--- config.mk ---
export PLATFORM = asap7
export DESIGN_NAME = sprite_loader
export DESIGN_NICKNAME = d
export VERILOG_FILES = /design/src/rtl/rat_pkg.sv /design/src/rtl/sprite_loader.sv
export SDC_FILE = /design/constraint.sdc
export NUM_CORES = 1
export LEC_CHECK = 0
export BUFFER_PORTS_ARGS = -buffer_cell BUFx2_ASAP7_75t_R
export CORE_ASPECT_RATIO = 0.8
export CORE_UTILIZATION = 40
export CORNER = WC
export DETAILED_ROUTE_END_ITERATION = 10
export SYNTH_ARGS = -nofsm -noshare
export SYNTH_HDL_FRONTEND = slang
export SYNTH_SLANG_ARGS = --single-unit
--- constraint.sdc ---
# times in ps, capacitances in fF
create_clock -name clk -period 540 [get_ports clk]
set_input_delay 54 -clock clk [delete_from_list [all_inputs] [get_ports clk]]
set_output_delay 54 -clock clk [all_outputs]
set_load 1 [all_outputs]
--- src/rtl/rat_pkg.sv ---
// Shared definitions for the rat sprite path.
// Contents:
//   loader_state_t - sprite_loader FSM states
//   SPRITE_DIM     - sprite edge length in pixels
//   FRAME_PIX      - pixels per animation frame
//   PIX_PER_BYTE   - palette codes packed into one streamed byte
package rat_pkg;

   typedef enum logic [1:0] {
      StIdle,
      StLoad,
      StCsum,
      StFin
   } loader_state_t;

   localparam int unsigned SPRITE_DIM   = 16;
   localparam int unsigned FRAME_PIX    = SPRITE_DIM * SPRITE_DIM;
   localparam int unsigned PIX_PER_BYTE = 2;

endpackage

--- src/rtl/sprite_loader.sv ---
// sprite_loader: streams packed 4-bit palette codes into the sprite RAM write port.
// Each accepted byte produces two consecutive writes (low nibble first). One 16x16
// frame or the whole RAM is loaded per start.
// Optional feature macro: SPRITE_LOADER_CSUM_EN (adds an XOR trailer byte check).
// Ports:
//   clk, rst_n            - clock, synchronous active-low reset
//   start                 - begin a load (sampled in IDLE only)
//   all_frames, frame_sel - load scope, captured at start
//   s_data/s_valid/s_ready - byte stream handshake
//   we/addr_w/pixel_in    - sprite RAM write port
//   busy, done, err       - status (done is a one-cycle pulse, err is sticky)
module sprite_loader
   import rat_pkg::*;
#(
   parameter int unsigned ADDR = 10,
   parameter int unsigned PW   = 4
) (
   input  logic            clk,
   input  logic            rst_n,
   input  logic            start,
   input  logic            all_frames,
   input  logic [ADDR-9:0] frame_sel,
   input  logic [7:0]      s_data,
   input  logic            s_valid,
   output logic            s_ready,
   output logic            we,
   output logic [ADDR-1:0] addr_w,
   output logic [PW-1:0]   pixel_in,
   output logic            busy,
   output logic            done,
   output logic            err
);

   localparam logic [ADDR-1:0] AllBytes   = ADDR'((2 ** ADDR) / PIX_PER_BYTE);
   localparam logic [ADDR-1:0] FrameBytes = ADDR'(FRAME_PIX / PIX_PER_BYTE);

   loader_state_t   state_q, state_d;
   logic            phase_q, phase_d;   // high nibble pending
   logic [PW-1:0]   hold_q, hold_d;
   logic [ADDR-1:0] ptr_q, ptr_d;       // next write address
   logic [ADDR-1:0] bytes_q, bytes_d;   // data bytes still to accept
   logic            we_q, we_d;
   logic [ADDR-1:0] addr_q, addr_d;
   logic [PW-1:0]   pix_q, pix_d;
   logic            ready_q, ready_d;
   logic            busy_q, busy_d;
   logic            done_q, done_d;
   logic            err_q, err_d;
`ifdef SPRITE_LOADER_CSUM_EN
   logic [7:0]      csum_q, csum_d;
`endif

   logic accept;
   assign accept = s_valid & ready_q;

   // State and registered outputs
   always_ff @(posedge clk) begin
      if (!rst_n) begin
         state_q <= StIdle;
         phase_q <= 1'b0;
         hold_q  <= '0;
         ptr_q   <= '0;
         bytes_q <= '0;
         we_q    <= 1'b0;
         addr_q  <= '0;
         pix_q   <= '0;
         ready_q <= 1'b0;
         busy_q  <= 1'b0;
         done_q  <= 1'b0;
         err_q   <= 1'b0;
`ifdef SPRITE_LOADER_CSUM_EN
         csum_q  <= '0;
`endif
      end else begin
         state_q <= state_d;
         phase_q <= phase_d;
         hold_q  <= hold_d;
         ptr_q   <= ptr_d;
         bytes_q <= bytes_d;
         we_q    <= we_d;
         addr_q  <= addr_d;
         pix_q   <= pix_d;
         ready_q <= ready_d;
         busy_q  <= busy_d;
         done_q  <= done_d;
         err_q   <= err_d;
`ifdef SPRITE_LOADER_CSUM_EN
         csum_q  <= csum_d;
`endif
      end
   end

   // Next state
   always_comb begin
      state_d = state_q;
      unique case (state_q)
         StIdle: if (start) state_d = StLoad;
         StLoad: begin
            // Last high-nibble write has been issued once nothing is pending.
            if (!phase_q && !accept && bytes_q == '0) begin
`ifdef SPRITE_LOADER_CSUM_EN
               state_d = StCsum;
`else
               state_d = StFin;
`endif
            end
         end
         StCsum: if (accept) state_d = StFin;
         StFin:  state_d = StIdle;
         default: state_d = StIdle;
      endcase
   end

   // Datapath and next output values
   always_comb begin
      phase_d = phase_q;
      hold_d  = hold_q;
      ptr_d   = ptr_q;
      bytes_d = bytes_q;
      we_d    = 1'b0;
      addr_d  = addr_q;
      pix_d   = pix_q;
      ready_d = ready_q;
      busy_d  = busy_q;
      done_d  = 1'b0;
      err_d   = err_q;
`ifdef SPRITE_LOADER_CSUM_EN
      csum_d  = csum_q;
`endif
      unique case (state_q)
         StIdle: begin
            if (start) begin
               ptr_d   = all_frames ? '0 : {frame_sel, 8'h00};
               bytes_d = all_frames ? AllBytes : FrameBytes;
               phase_d = 1'b0;
               ready_d = 1'b1;
               busy_d  = 1'b1;
               err_d   = 1'b0;
`ifdef SPRITE_LOADER_CSUM_EN
               csum_d  = '0;
`endif
            end
         end
         StLoad: begin
            if (accept) begin
               we_d    = 1'b1;
               addr_d  = ptr_q;
               pix_d   = s_data[PW-1:0];
               hold_d  = s_data[2*PW-1:PW];
               ptr_d   = ptr_q + 1'b1;
               bytes_d = bytes_q - 1'b1;
               phase_d = 1'b1;
               ready_d = 1'b0;
`ifdef SPRITE_LOADER_CSUM_EN
               csum_d  = csum_q ^ s_data;
`endif
            end else if (phase_q) begin
               we_d    = 1'b1;
               addr_d  = ptr_q;
               pix_d   = hold_q;
               ptr_d   = ptr_q + 1'b1;
               phase_d = 1'b0;
               ready_d = (bytes_q != '0);
            end else if (bytes_q == '0) begin
`ifdef SPRITE_LOADER_CSUM_EN
               ready_d = 1'b1;
`else
               done_d  = 1'b1;
               busy_d  = 1'b0;
`endif
            end
         end
         StCsum: begin
`ifdef SPRITE_LOADER_CSUM_EN
            if (accept) begin
               ready_d = 1'b0;
               done_d  = 1'b1;
               busy_d  = 1'b0;
               err_d   = (s_data != csum_q);
            end
`endif
         end
         StFin: begin
            ready_d = 1'b0;
         end
         default: ;
      endcase
   end

   assign we       = we_q;
   assign addr_w   = addr_q;
   assign pixel_in = pix_q;
   assign s_ready  = ready_q;
   assign busy     = busy_q;
   assign done     = done_q;
   assign err      = err_q;

endmodule

# After elaboration in Yosys (flattened, before gate mapping)
# Cells that the tools add are included.
# op_classes
n_addsub	2
eq_ne	11
n_mux	31
bitwise	3
n_reduce_logical	20
# ops
op	count
$mux 10	9
$pmux 10 s2	2
$ne 2x2->1 const B	7
$reduce_and 3->1	4
$mux 1	11
$add 10x1->10 const B	1
$logic_not 10->1	1
$reduce_bool 10->1	1
$sub 10x1->10 const B	1
$mux 4	2
$pmux 2 s4	1
$reduce_and 2->1	4
$mux 2	3
$reduce_and 5->1	1
$eq 2x2->1 const B	2
$pmux 1 s2	2
$reduce_bool 2->1	2
$reduce_or 4->1	1
$ne 3x3->1 const B	1
$pmux 1 s3	1
$reduce_bool 3->1	1
$eq 2x1->1 const B	1
$logic_and 1x1->1	2
$logic_not 1->1	2
other kinds (3)	4
# totals
regBits	45
out_inout_bits	19
word_cells	78

# Depth between registers and ports, before layout
# Gate-level depths: netlist (run 1).
# logic_depth
depth_word	6
ltp_mapped	7
depth_no_buf	5

# Least setup slack after synthesis (run 1)
# Ideal clock, no wire load.
# synth_timing
kind	reg2reg
startpoint	register state_q[0]
endpoint	register ptr_q[4]
setup_time_ps	26.9
t_arrival_ps	391.2
slack_ps	121.9
path_stages_with_launch	7
path_buffers	1
period_less_slack_ps	418.1
cell_sequence	DFFHQNx1 INVx4 OA211x2 OR5x1 OAI21x1 OA211x2 BUFx6f
# synth_via
elab_chain_len	3
# synth_rtl
item	line_no	source
start: declaration	sprite_loader.sv:37	loader_state_t state_q, state_d;
start signal: assignment	sprite_loader.sv:59	state_q <= StIdle;
start signal: assignment	sprite_loader.sv:75	state_q <= state_d;
$eq 2x1->1 / $logic_not 2->1 (equally long branches)	sprite_loader.sv:130	unique case (state_q)
$ne 3x3->1 (no source line) (tied with other cells)	n/a	
$reduce_and 3->1 (no source line)	n/a	
end signal: assignment	sprite_loader.sv:78	ptr_q <= ptr_d;
end: declaration	sprite_loader.sv:40	logic [ADDR-1:0] ptr_q, ptr_d;
# Several ways; a longest one is shown, not always the timed one.
# A chain may end at the register's enable or synchronous reset.

# Final worst setup path (run 1)
# layout_timing
startpoint	register state_q[1]
endpoint	register bytes_q[8]
# layout_via
elab_chain_len	3
# layout_rtl
item	line_no	source
$eq 2x1->1 / $logic_not 2->1 (equally long branches)	sprite_loader.sv:130	
$ne 2x2->1 (no source line) / $reduce_bool 2->1 (equally long branches)	n/a	
$reduce_and 3->1 (no source line)	n/a	
end signal: assignment	sprite_loader.sv:79	bytes_q <= bytes_d;
end: declaration	sprite_loader.sv:41	logic [ADDR-1:0] bytes_q, bytes_d;
# Several ways; a longest one is shown, not always the timed one.

==> impl_metrics.json, run 1 <==
{
  "synth_fa_ha_area_frac": 0,
  "coreArea_um2": 79.5,
  "maxSlewHeadroom": 0.463,
  "rr_startpoint": "state_q[1]",
  "antenna-diode-count": 0,
  "crit_required_ps": 602,
  "p_leak_nw": 449,
  "ant_nets": 0,
  "synth_compound_area_frac": 0.272,
  "seq_area_frac_synth": 0.395,
  "critPathKind": "register to register",
  "r2r_slack_ps": 85,
  "crit_chain": "INVx1 -> OR5x1 -> AO21x1 -> NAND2x1 -> AO32x1",
  "rows": 29,
  "multiInputGateArea_um2": 16.2,
  "wl_per_cell_um": 1.75,
  "ff_latch_area_um2": 13.1,
  "grt_pass1_wl_um": 925,
  "tns_ps": 0,
  "cts_tree": "built",
  "wl_um": 585,
  "start_kind": "register",
  "ios": 34,
  "fin_area_um2": 36.3,
  "hp-class": "input pin to register",
  "fin_skew_ps": 10.0,
  "ff2ff_path_depth": 5,
  "synthCells": 258,
  "slew_violations": 0,
  "vdd_drop_max_mv": 2.09,
  "rsz0062_at_grt": "no",
  "cts_made_buffers": 5,
  "ys_types": 35,
  "p_per_area_mw_per_mm2": 5700,
  "vias_per_cell": 6.51,
  "worst_slew_pin_slew_ps": 172,
  "hold_slack_ps": 15.9,
  "end_kind": "register",
  "cp.arrival_ps": 517,
  "cap_violations": 0,
  "die_w_um": 12.2,
  "ctsResizeCount": 0,
  "final_nets": 290,
  "finalSetupViolCount": 0,
  "num-fill-cells": 406,
  "regToRegEndpoint": "bytes_q[8]",
  "drive_above_1_share": 0.370,
  "max_freq_mhz": 2200,
  "drc": 0,
  "yosys_warnings": 1,
  "synthXorXnorAreaFrac": 0.00527,
  "grt_use_total": 0.0584,
  "postSynthAreaPerCell_um2": 0.129,
  "clk_latency_ps": 84,
  "gr-total-overflow": 0,
  "netlist_area_um2": 33.2,
  "crit_slowest_cell": "DFFHQNx1",
  "htreeDepth": 2,
  "min_path_cells": 3,
  "min_period_over_period": 0.842,
  "dp_hpwl_um": 415,
  "hold_viol": 0,
  "ys_ff_latch": 45,
  "vias": 2175,
  "die_y_um": 10.2,
  "grt_pass1_vias": 1986,
  "place_area_um2": 35.0,
  "start_util": 0.418,
  "worstHoldStart": "frame_sel[0]",
  "yosys.area_share.simple": 0.209,
  "period_minus_slack_ps": 455,
  "synth_comb_area_leader": "compound AO/OA/AOI/OAI gates",
  "drt_iter0_drc": 40,
  "totalPowerFinal_w": 0.000207,
  "cp_max_fo": 13,
  "clock-root-buffer": "BUFx2",
  "clock_path_buffers": 2,
  "hold_path_end": "ptr_q[8]",
  "max_stage_delay_ps": 159,
  "status": "complete, no violations",
  "die_area_um2": 124,
  "path_clk_slew_ps": 68,
  "io_buffers": 32,
  "syn_nets": 273,
  "gp_congestion": 0.558,
  "area_growth_pct": 9.30,
  "grt_max_degree": 27,
  "first_pass_iters": 4,
  "cts_sinks": 45
}
==> logic make-up after synthesis <==
family                 after synthesis
AND/OR/NAND/NOR                     72
buffers and inverters               61
XOR/XNOR                             1
flip-flops                          45
other                                1
AO/OA/AOI/OAI                       78
==> cells in the mapped netlist, drive strengths merged <==
master	instances	area (um2)
AND2	12	1.11
AND3	15	1.44
AND4	2	0.233
AND5	2	0.408
AO21	18	1.57
AO31	1	0.233
AO32	4	0.467
AOI21	7	0.816
AOI211	7	1.22
AOI221	1	0.204
BUF	29	2.43
DFFHQN	45	13.1
INV	32	1.46
NAND2	25	2.19
NOR2	3	0.262
OA21	9	0.919
OA211	22	2.57
OAI21	9	1.05
OR2	3	0.292
OR3	4	0.350
OR4	4	0.423
OR5	2	0.233
TIELO	1	0.0437
XNOR2	1	0.175
==> power by group <==
part           switching [W]  internal, W
combinational      0.0000296    0.0000287
clock              0.0000260    0.0000253
sequential        0.00000694    0.0000899
total              0.0000625     0.000144
==> final cells by class <==
cell class | instances | share of cell area
clock buffer | 7 | 0.0253
clock inverter | 1 | 0.00201
inverter | 32 | 0.0401
multi-input combinational | 151 | 0.445
sequential | 45 | 0.361
tap | 58 | 0.0466
tie | 1 | 0.00120
timing repair buffer | 39 | 0.0783
==> metal layers <==
metal	GRT usage	routed length (um)
M2	0.141	267
M3	0.102	259
M4	0.0257	41
M5	0.0180	16
M6	0	0
M7	0	0
==> what timing repair did <==
item                                   CTS  global route
setup buffers                            0             0
endpoints found under the hold margin    0             4
hold buffers                             0             4
==> worst max-delay path: cells and delay by family (launching register included) <==
kind	cells	cell delay (ps)
compound gates	2	90
buf+inv	1	59
flops	1	159
simple gates	2	125
==> registers in the layout (all words and copies together), names as in the netlist <==
register	flops
done	1
s_ready	1
busy	1
state_q	2
ptr_q	10
hold_q	4
phase_q	1
addr_w	10
we	1
bytes_q	10
pixel_in	4
==> layout by cell type (no fill, tap or decap), types with 2 or more instances in the layout <==
| cell | n |
|---|---|
| AND4x2 | 2 |
| OAI21x1 | 9 |
| AND3x1 | 13 |
| AO32x1 | 4 |
| AOI21x1 | 7 |
| NAND2x1 | 25 |
| OR5x1 | 2 |
| INVx1 | 30 |
| AND2x2 | 11 |
| OR4x1 | 3 |
| OR2x2 | 2 |
| OR3x1 | 4 |
| DFFHQNx1 | 45 |
| OA211x2 | 22 |
| AOI211x1 | 7 |
| BUFx2 | 44 |
| NOR2x1 | 3 |
| OA21x2 | 9 |
| AO21x1 | 18 |
==> metrics by stage <==
step,setup WS [ps],std cells,util
final,85.3,334,0.457
after floorplan,122,258,-
after detailed placement,104,322,0.441
after CTS,91.0,330,0.453
after global routing,71.3,334,0.457
after global placement,108,322,0.441
==> how the worst max path moves through the flow <==
stage,start,end,slack [ps],cells after the start
after global routing,state_q[1],bytes_q[8],71,5
after detailed placement,state_q[1],bytes_q[8],104,5
final,state_q[1],bytes_q[8],85,5
after global placement,state_q[1],bytes_q[8],108,5
after CTS,state_q[1],bytes_q[8],91,5
after floorplan,state_q[0],ptr_q[4],122,6
Power figures use the tool's default switching activity.
==> run 2, diff against run 1 <==
==> constraint.sdc (replaced) <==
# times in ps, capacitances in fF
create_clock -name clk -period 470 [get_ports clk]
set_input_delay 47 -clock clk [delete_from_list [all_inputs] [get_ports clk]]
set_output_delay 47 -clock clk [all_outputs]
set_load 1 [all_outputs]
==> impl_metrics.json, run 2 (synthesized netlist as in run 1, its figures left out) <==
{
  "status": "complete, no violations",
  "clock-root-buffer": "BUFx2",
  "post-cts-setup-buffer-count": 0,
  "use_m3": 0.0994,
  "p_leak_nw": 453,
  "coreArea_um2": 79.5,
  "vdd_drop_max_mv": 2.54,
  "mostFrequentLayoutCells": "BUFx2 (46), DFFHQNx1 (45), INVx1 (30)",
  "path_clk_slew_ps": 67,
  "critPathTopFamily": "compound AO/OA/AOI/OAI gates",
  "start_util": 0.418,
  "vias_per_cell": 6.56,
  "finalSetupViolCount": 0,
  "grt_pass1_wl_um": 898,
  "grt-busiest-layer": "M2",
  "hold_path_end": "ptr_q[8]",
  "crit_slowest_cell": "DFFHQNx1",
  "crit_chain": "INVx4 -> NAND2x1 -> AO21x1 -> OA211x2",
  "clk_latency_ps": 84,
  "min_period_over_period": 0.899,
  "grt_max_degree": 27,
  "m2_usage": 0.133,
  "dp_hpwl_um": 410,
  "place_area_um2": 35.2,
  "fin_skew_ps": 8.52,
  "hold_viol": 0,
  "cap_violations": 0,
  "tns_ps": 0,
  "gr-total-overflow": 0,
  "crit_required_ps": 534,
  "min_path_cells": 3,
  "clock_path_buffers": 2,
  "worstHoldStart": "frame_sel[0]",
  "layout_commonest_cell": "BUFx2",
  "rsz0062_at_grt": "no",
  "drt_iter0_drc": 38,
  "wl_per_cell_um": 1.70,
  "grt_pass1_vias": 1965,
  "grt_use_total": 0.0565,
  "ant_nets": 0,
  "area_growth_pct": 9.74,
  "final_nets": 292,
  "htreeDepth": 2,
  "worst_slew_pin_slew_ps": 173,
  "max_freq_mhz": 2370,
  "maxSlewHeadroom": 0.460,
  "num-fill-cells": 402,
  "fin_area_um2": 36.5,
  "p_per_area_mw_per_mm2": 6530,
  "rr_startpoint": "state_q[0]",
  "die_w_um": 12.2,
  "io_buffers": 32,
  "first_pass_iters": 2,
  "cts_tree": "built",
  "antenna-diode-count": 0,
  "max_stage_delay_ps": 133,
  "cts_sinks": 45,
  "drc": 0,
  "r2r_slack_ps": 48,
  "ff2ff_path_depth": 4,
  "rows": 29,
  "drive_above_1_share": 0.374,
  "slew_violations": 0,
  "die_y_um": 10.2,
  "cp.arrival_ps": 487,
  "vias": 2205,
  "globalRoutem4Util": 0.0260,
  "wl_um": 572,
  "totalPowerFinal_w": 0.000238,
  "cp_max_fo": 11,
  "setup_ws_ps": 47.6,
  "gp_congestion": 0.526,
  "multiInputGateArea_um2": 16.2,
  "cts_made_buffers": 5,
  "ff_latch_area_um2": 13.1,
  "regToRegEndpoint": "addr_w[8]",
  "place_ws_ps": 57.6,
  "die_area_um2": 124,
  "path_buf_inv": 1,
  "end_kind": "register",
  "critPathKind": "register to register",
  "hp-class": "input pin to register",
  "ios": 34,
  "period_minus_slack_ps": 422,
  "start_kind": "register"
}
run 2: timing repair:
item	in CTS	in global routing
hold buffers	4	0
hold endpoints to repair	4	0
resized for setup	0	0
run 2: area by class of cell:
class                      instances  share of cell area
clock buffer                       7              0.0252
clock inverter                     1             0.00200
inverter                          32              0.0400
multi-input combinational        151               0.443
sequential                        45               0.360
tap                               58              0.0464
tie                                1             0.00120
timing repair buffer              41              0.0820
run 2: per-stage QoR:
step | hold WS (ps) | instances | util
floorplan | 80.9 | 258 | -
global placement | 88.3 | 324 | 0.443
detailed placement | 84.7 | 324 | 0.443
CTS | 6.93 | 336 | 0.459
global route | 1.26 | 336 | 0.459
finish | 8.89 | 336 | 0.459
run 2: worst max-delay path by stage:
stage,startpoint,endpoint,slack [ps],cells after the start
after floorplan,state_q[0],ptr_q[4],52,6
after global placement,state_q[0],ptr_q[4],62,5
after detailed placement,state_q[0],ptr_q[4],58,5
after CTS,state_q[0],addr_w[8],51,4
after global routing,state_q[0],addr_w[8],39,4
final,state_q[0],addr_w[8],48,4
run 2: power breakdown:
part           total (W)  internal (W)  switching [W]  leakage [nW]
clock network  0.0000588     0.0000290      0.0000298          17.6
registers       0.000111      0.000103     0.00000752           116
logic          0.0000683     0.0000336      0.0000344           319
total           0.000238      0.000166      0.0000717           453
run 2: layer usage:
layer / wire length, um / part of all wire / up-vias
M1: - / - / 907
M5: 17 / 0.030 / 0
M6: 0 / 0 / 0
M7: 0 / 0 / -
M2: 263 / 0.46 / 1167
M4: 51 / 0.089 / 24
M3: 238 / 0.42 / 107
run 2: tightest hold or removal path, cell delays in order:
cell and delay, ps:
BUFx2 23, AO32x1 27, AO32x1 28
==> run 3, diff against run 2 <==
--- a/config.mk
+++ b/config.mk
@@ -5,10 +5,12 @@
 export SDC_FILE = /design/constraint.sdc
 export NUM_CORES = 1
 export LEC_CHECK = 0
+export ABC_CLOCK_PERIOD_IN_PS = 360
 export BUFFER_PORTS_ARGS = -buffer_cell BUFx2_ASAP7_75t_R
 export CORE_ASPECT_RATIO = 0.8
 export CORE_UTILIZATION = 40
 export CORNER = WC
+export CTS_BUF_LIST = BUFx4_ASAP7_75t_R BUFx8_ASAP7_75t_R BUFx16f_ASAP7_75t_R
 export DETAILED_ROUTE_END_ITERATION = 10
 export SYNTH_ARGS = -nofsm -noshare
 export SYNTH_HDL_FRONTEND = slang
==> constraint.sdc (replaced) <==
# times in ps, capacitances in fF
create_clock -name clk -period 360 [get_ports clk]
set_input_delay 36 -clock clk [delete_from_list [all_inputs] [get_ports clk]]
set_output_delay 36 -clock clk [all_outputs]
set_load 1 [all_outputs]
==> impl_metrics.json, run 3 (synthesized netlist as in run 1, its figures left out) <==
{
  "use_m3": 0.108,
  "min_path_cells": 3,
  "crit_chain": "INVx4 -> OA211x2 -> OR5x1 -> OAI21x1 -> OA211x2",
  "io_buffers": 32,
  "area_growth_pct": 19.3,
  "grt_pass1_vias": 2194,
  "fin_skew_ps": 5.46,
  "critPathMostFrequentCell": "OA211x2",
  "htreeDepth": 2,
  "slew_violations": 0,
  "cts_sinks": 45,
  "layout_commonest_cell": "BUFx2",
  "cp_max_fo": 5,
  "die_area_um2": 124,
  "mostFrequentLayoutCells": "BUFx2 (70), DFFHQNx1 (45), INVx1 (30)",
  "clk_latency_ps": 82,
  "drive_above_1_share": 0.460,
  "final_nets": 329,
  "rr_startpoint": "state_q[0]",
  "end_kind": "register",
  "ff2ff_path_depth": 5,
  "maxSlewHeadroom": 0.620,
  "m2_usage": 0.147,
  "cts_tree": "built",
  "critPathTopFamily": "compound AO/OA/AOI/OAI gates",
  "max_freq_mhz": 2710,
  "clockPowerShare": 0.218,
  "finalSetupViolCount": 7,
  "first_pass_iters": 2,
  "setup_ws_ps": -9.33,
  "swShare": 0.298,
  "regToRegEndpoint": "ptr_q[4]",
  "drt_iter0_drc": 25,
  "violations": "negative setup slack",
  "path_depth": 5,
  "vias_per_cell": 6.36,
  "p_leak_nw": 514,
  "r2r_slack_ps": -9,
  "start_kind": "register",
  "dp_hpwl_um": 448,
  "power_frac_comb": 0.349,
  "crit_slowest_cell": "DFFHQNx1",
  "ios": 34,
  "grt_max_degree": 26,
  "path_buf_inv": 1,
  "period_minus_slack_ps": 369,
  "p_per_area_mw_per_mm2": 8290,
  "ant_nets": 0,
  "clock_path_buffers": 2,
  "grt_pass1_wl_um": 972,
  "gp_congestion": 0.554,
  "worstHoldStart": "frame_sel[0]",
  "cts_made_buffers": 5,
  "globalRoutem4Util": 0.0254,
  "path_clk_slew_ps": 38,
  "wl_per_cell_um": 1.62,
  "grt-busiest-layer": "M2",
  "totalPowerFinal_w": 0.000329,
  "status": "finished, violations left",
  "max_stage_delay_ps": 104,
  "min_period_over_period": 1.03,
  "power_switching_w": 0.0000980,
  "rsz0062_at_grt": "yes",
  "postLayoutCoreUtil": 0.499,
  "intPower_w": 0.000230,
  "cap_violations": 0,
  "grt_use_total": 0.0610,
  "die_w_um": 12.2,
  "start_util": 0.418,
  "hold_path_end": "ptr_q[8]",
  "gr-total-overflow": 0,
  "critPathKind": "register to register",
  "vdd_drop_max_mv": 2.67,
  "die_y_um": 10.2,
  "hold_viol": 0,
  "drc": 0,
  "seqPwrFrac": 0.433,
  "worst_slew_pin_slew_ps": 122,
  "hp-class": "input pin to register",
  "antenna-diode-count": 0,
  "crit_required_ps": 424,
  "cp.arrival_ps": 433,
  "rows": 29,
  "wl_um": 605,
  "vias": 2374,
  "clock-root-buffer": "BUFx4",
  "coreArea_um2": 79.5
}
## run 3: cell count changes in the layout (fill, tap and decap cells not counted), sizes merged
| cell | before | now |
|---|---|---|
| BUF | 48 | 85 |
## run 3: worst max path at each step
stage	end	startpoint	slack [ps]
detailed placement	bytes_q[8]	state_q[0]	-18
floorplan	ptr_q[4]	state_q[0]	-46
global placement	bytes_q[8]	state_q[0]	-11
global route	ptr_q[4]	state_q[0]	-18
CTS	ptr_q[5]	state_q[0]	-11
finish	ptr_q[4]	state_q[0]	-9
## run 3: metal layers
layer / wire (um) / up-vias
M7: 0 / -
M6: 0 / 0
M5: 17 / 0
M4: 49 / 23
M3: 255 / 89
M2: 282 / 1281
M1: - / 981
## run 3: timing repair
action                                 in CTS  in global routing
endpoints found under the hold margin       1                  3
gates resized for setup                     2                  6
pin swaps                                   5                  9
hold buffers                                1                  3
setup buffers                               4                  3
setup endpoints to repair                  19                 25
## run 3: area by class of cell
class	count	area (um2)
inverters	32	1.46
fillers	422	39.9
clock inverters	1	0.0583
tie cells	1	0.0437
repair buffers	78	5.92
flip-flops and latches	45	13.1
well taps	58	1.69
clock buffers	7	0.860
multi-input cells	151	16.5
## run 3: power groups by stage
| stage | Combinational [W] | Clock [W] | Sequential, W |
|---|---|---|---|
| 3_3_place_gp | 0.000108 | 0 | 0.000147 |
| 5_1_grt | 0.000120 | 0.0000755 | 0.000143 |
| 2_1_floorplan | 0.0000838 | 0 | 0.000148 |
| 3_5_place_dp | 0.000108 | 0 | 0.000147 |
| 4_1_cts | 0.000112 | 0.0000725 | 0.000142 |
| 6_report | 0.000115 | 0.0000716 | 0.000142 |
## run 3: worst min-delay path: cells and delay by family
kind / cells / cell delay, ps
AO/OA/AOI/OAI: 2 / 56
buffers and inverters: 1 / 23
## run 3: metrics by stage
stage | cells | hold WS (ps) | area (um2) | setup TNS [ps] | setup WS [ps]
global route | 373 | 7.43 | 39.6 | -127 | -18.0
detailed placement | 354 | 86.0 | 37.7 | -126 | -17.8
global placement | 354 | 85.5 | 37.7 | -50.1 | -11.3
finish | 373 | 8.11 | 39.6 | -40.0 | -9.33
floorplan | 258 | 69.9 | 33.6 | -351 | -45.9
CTS | 367 | 0.0777 | 39.1 | -66.5 | -11.1
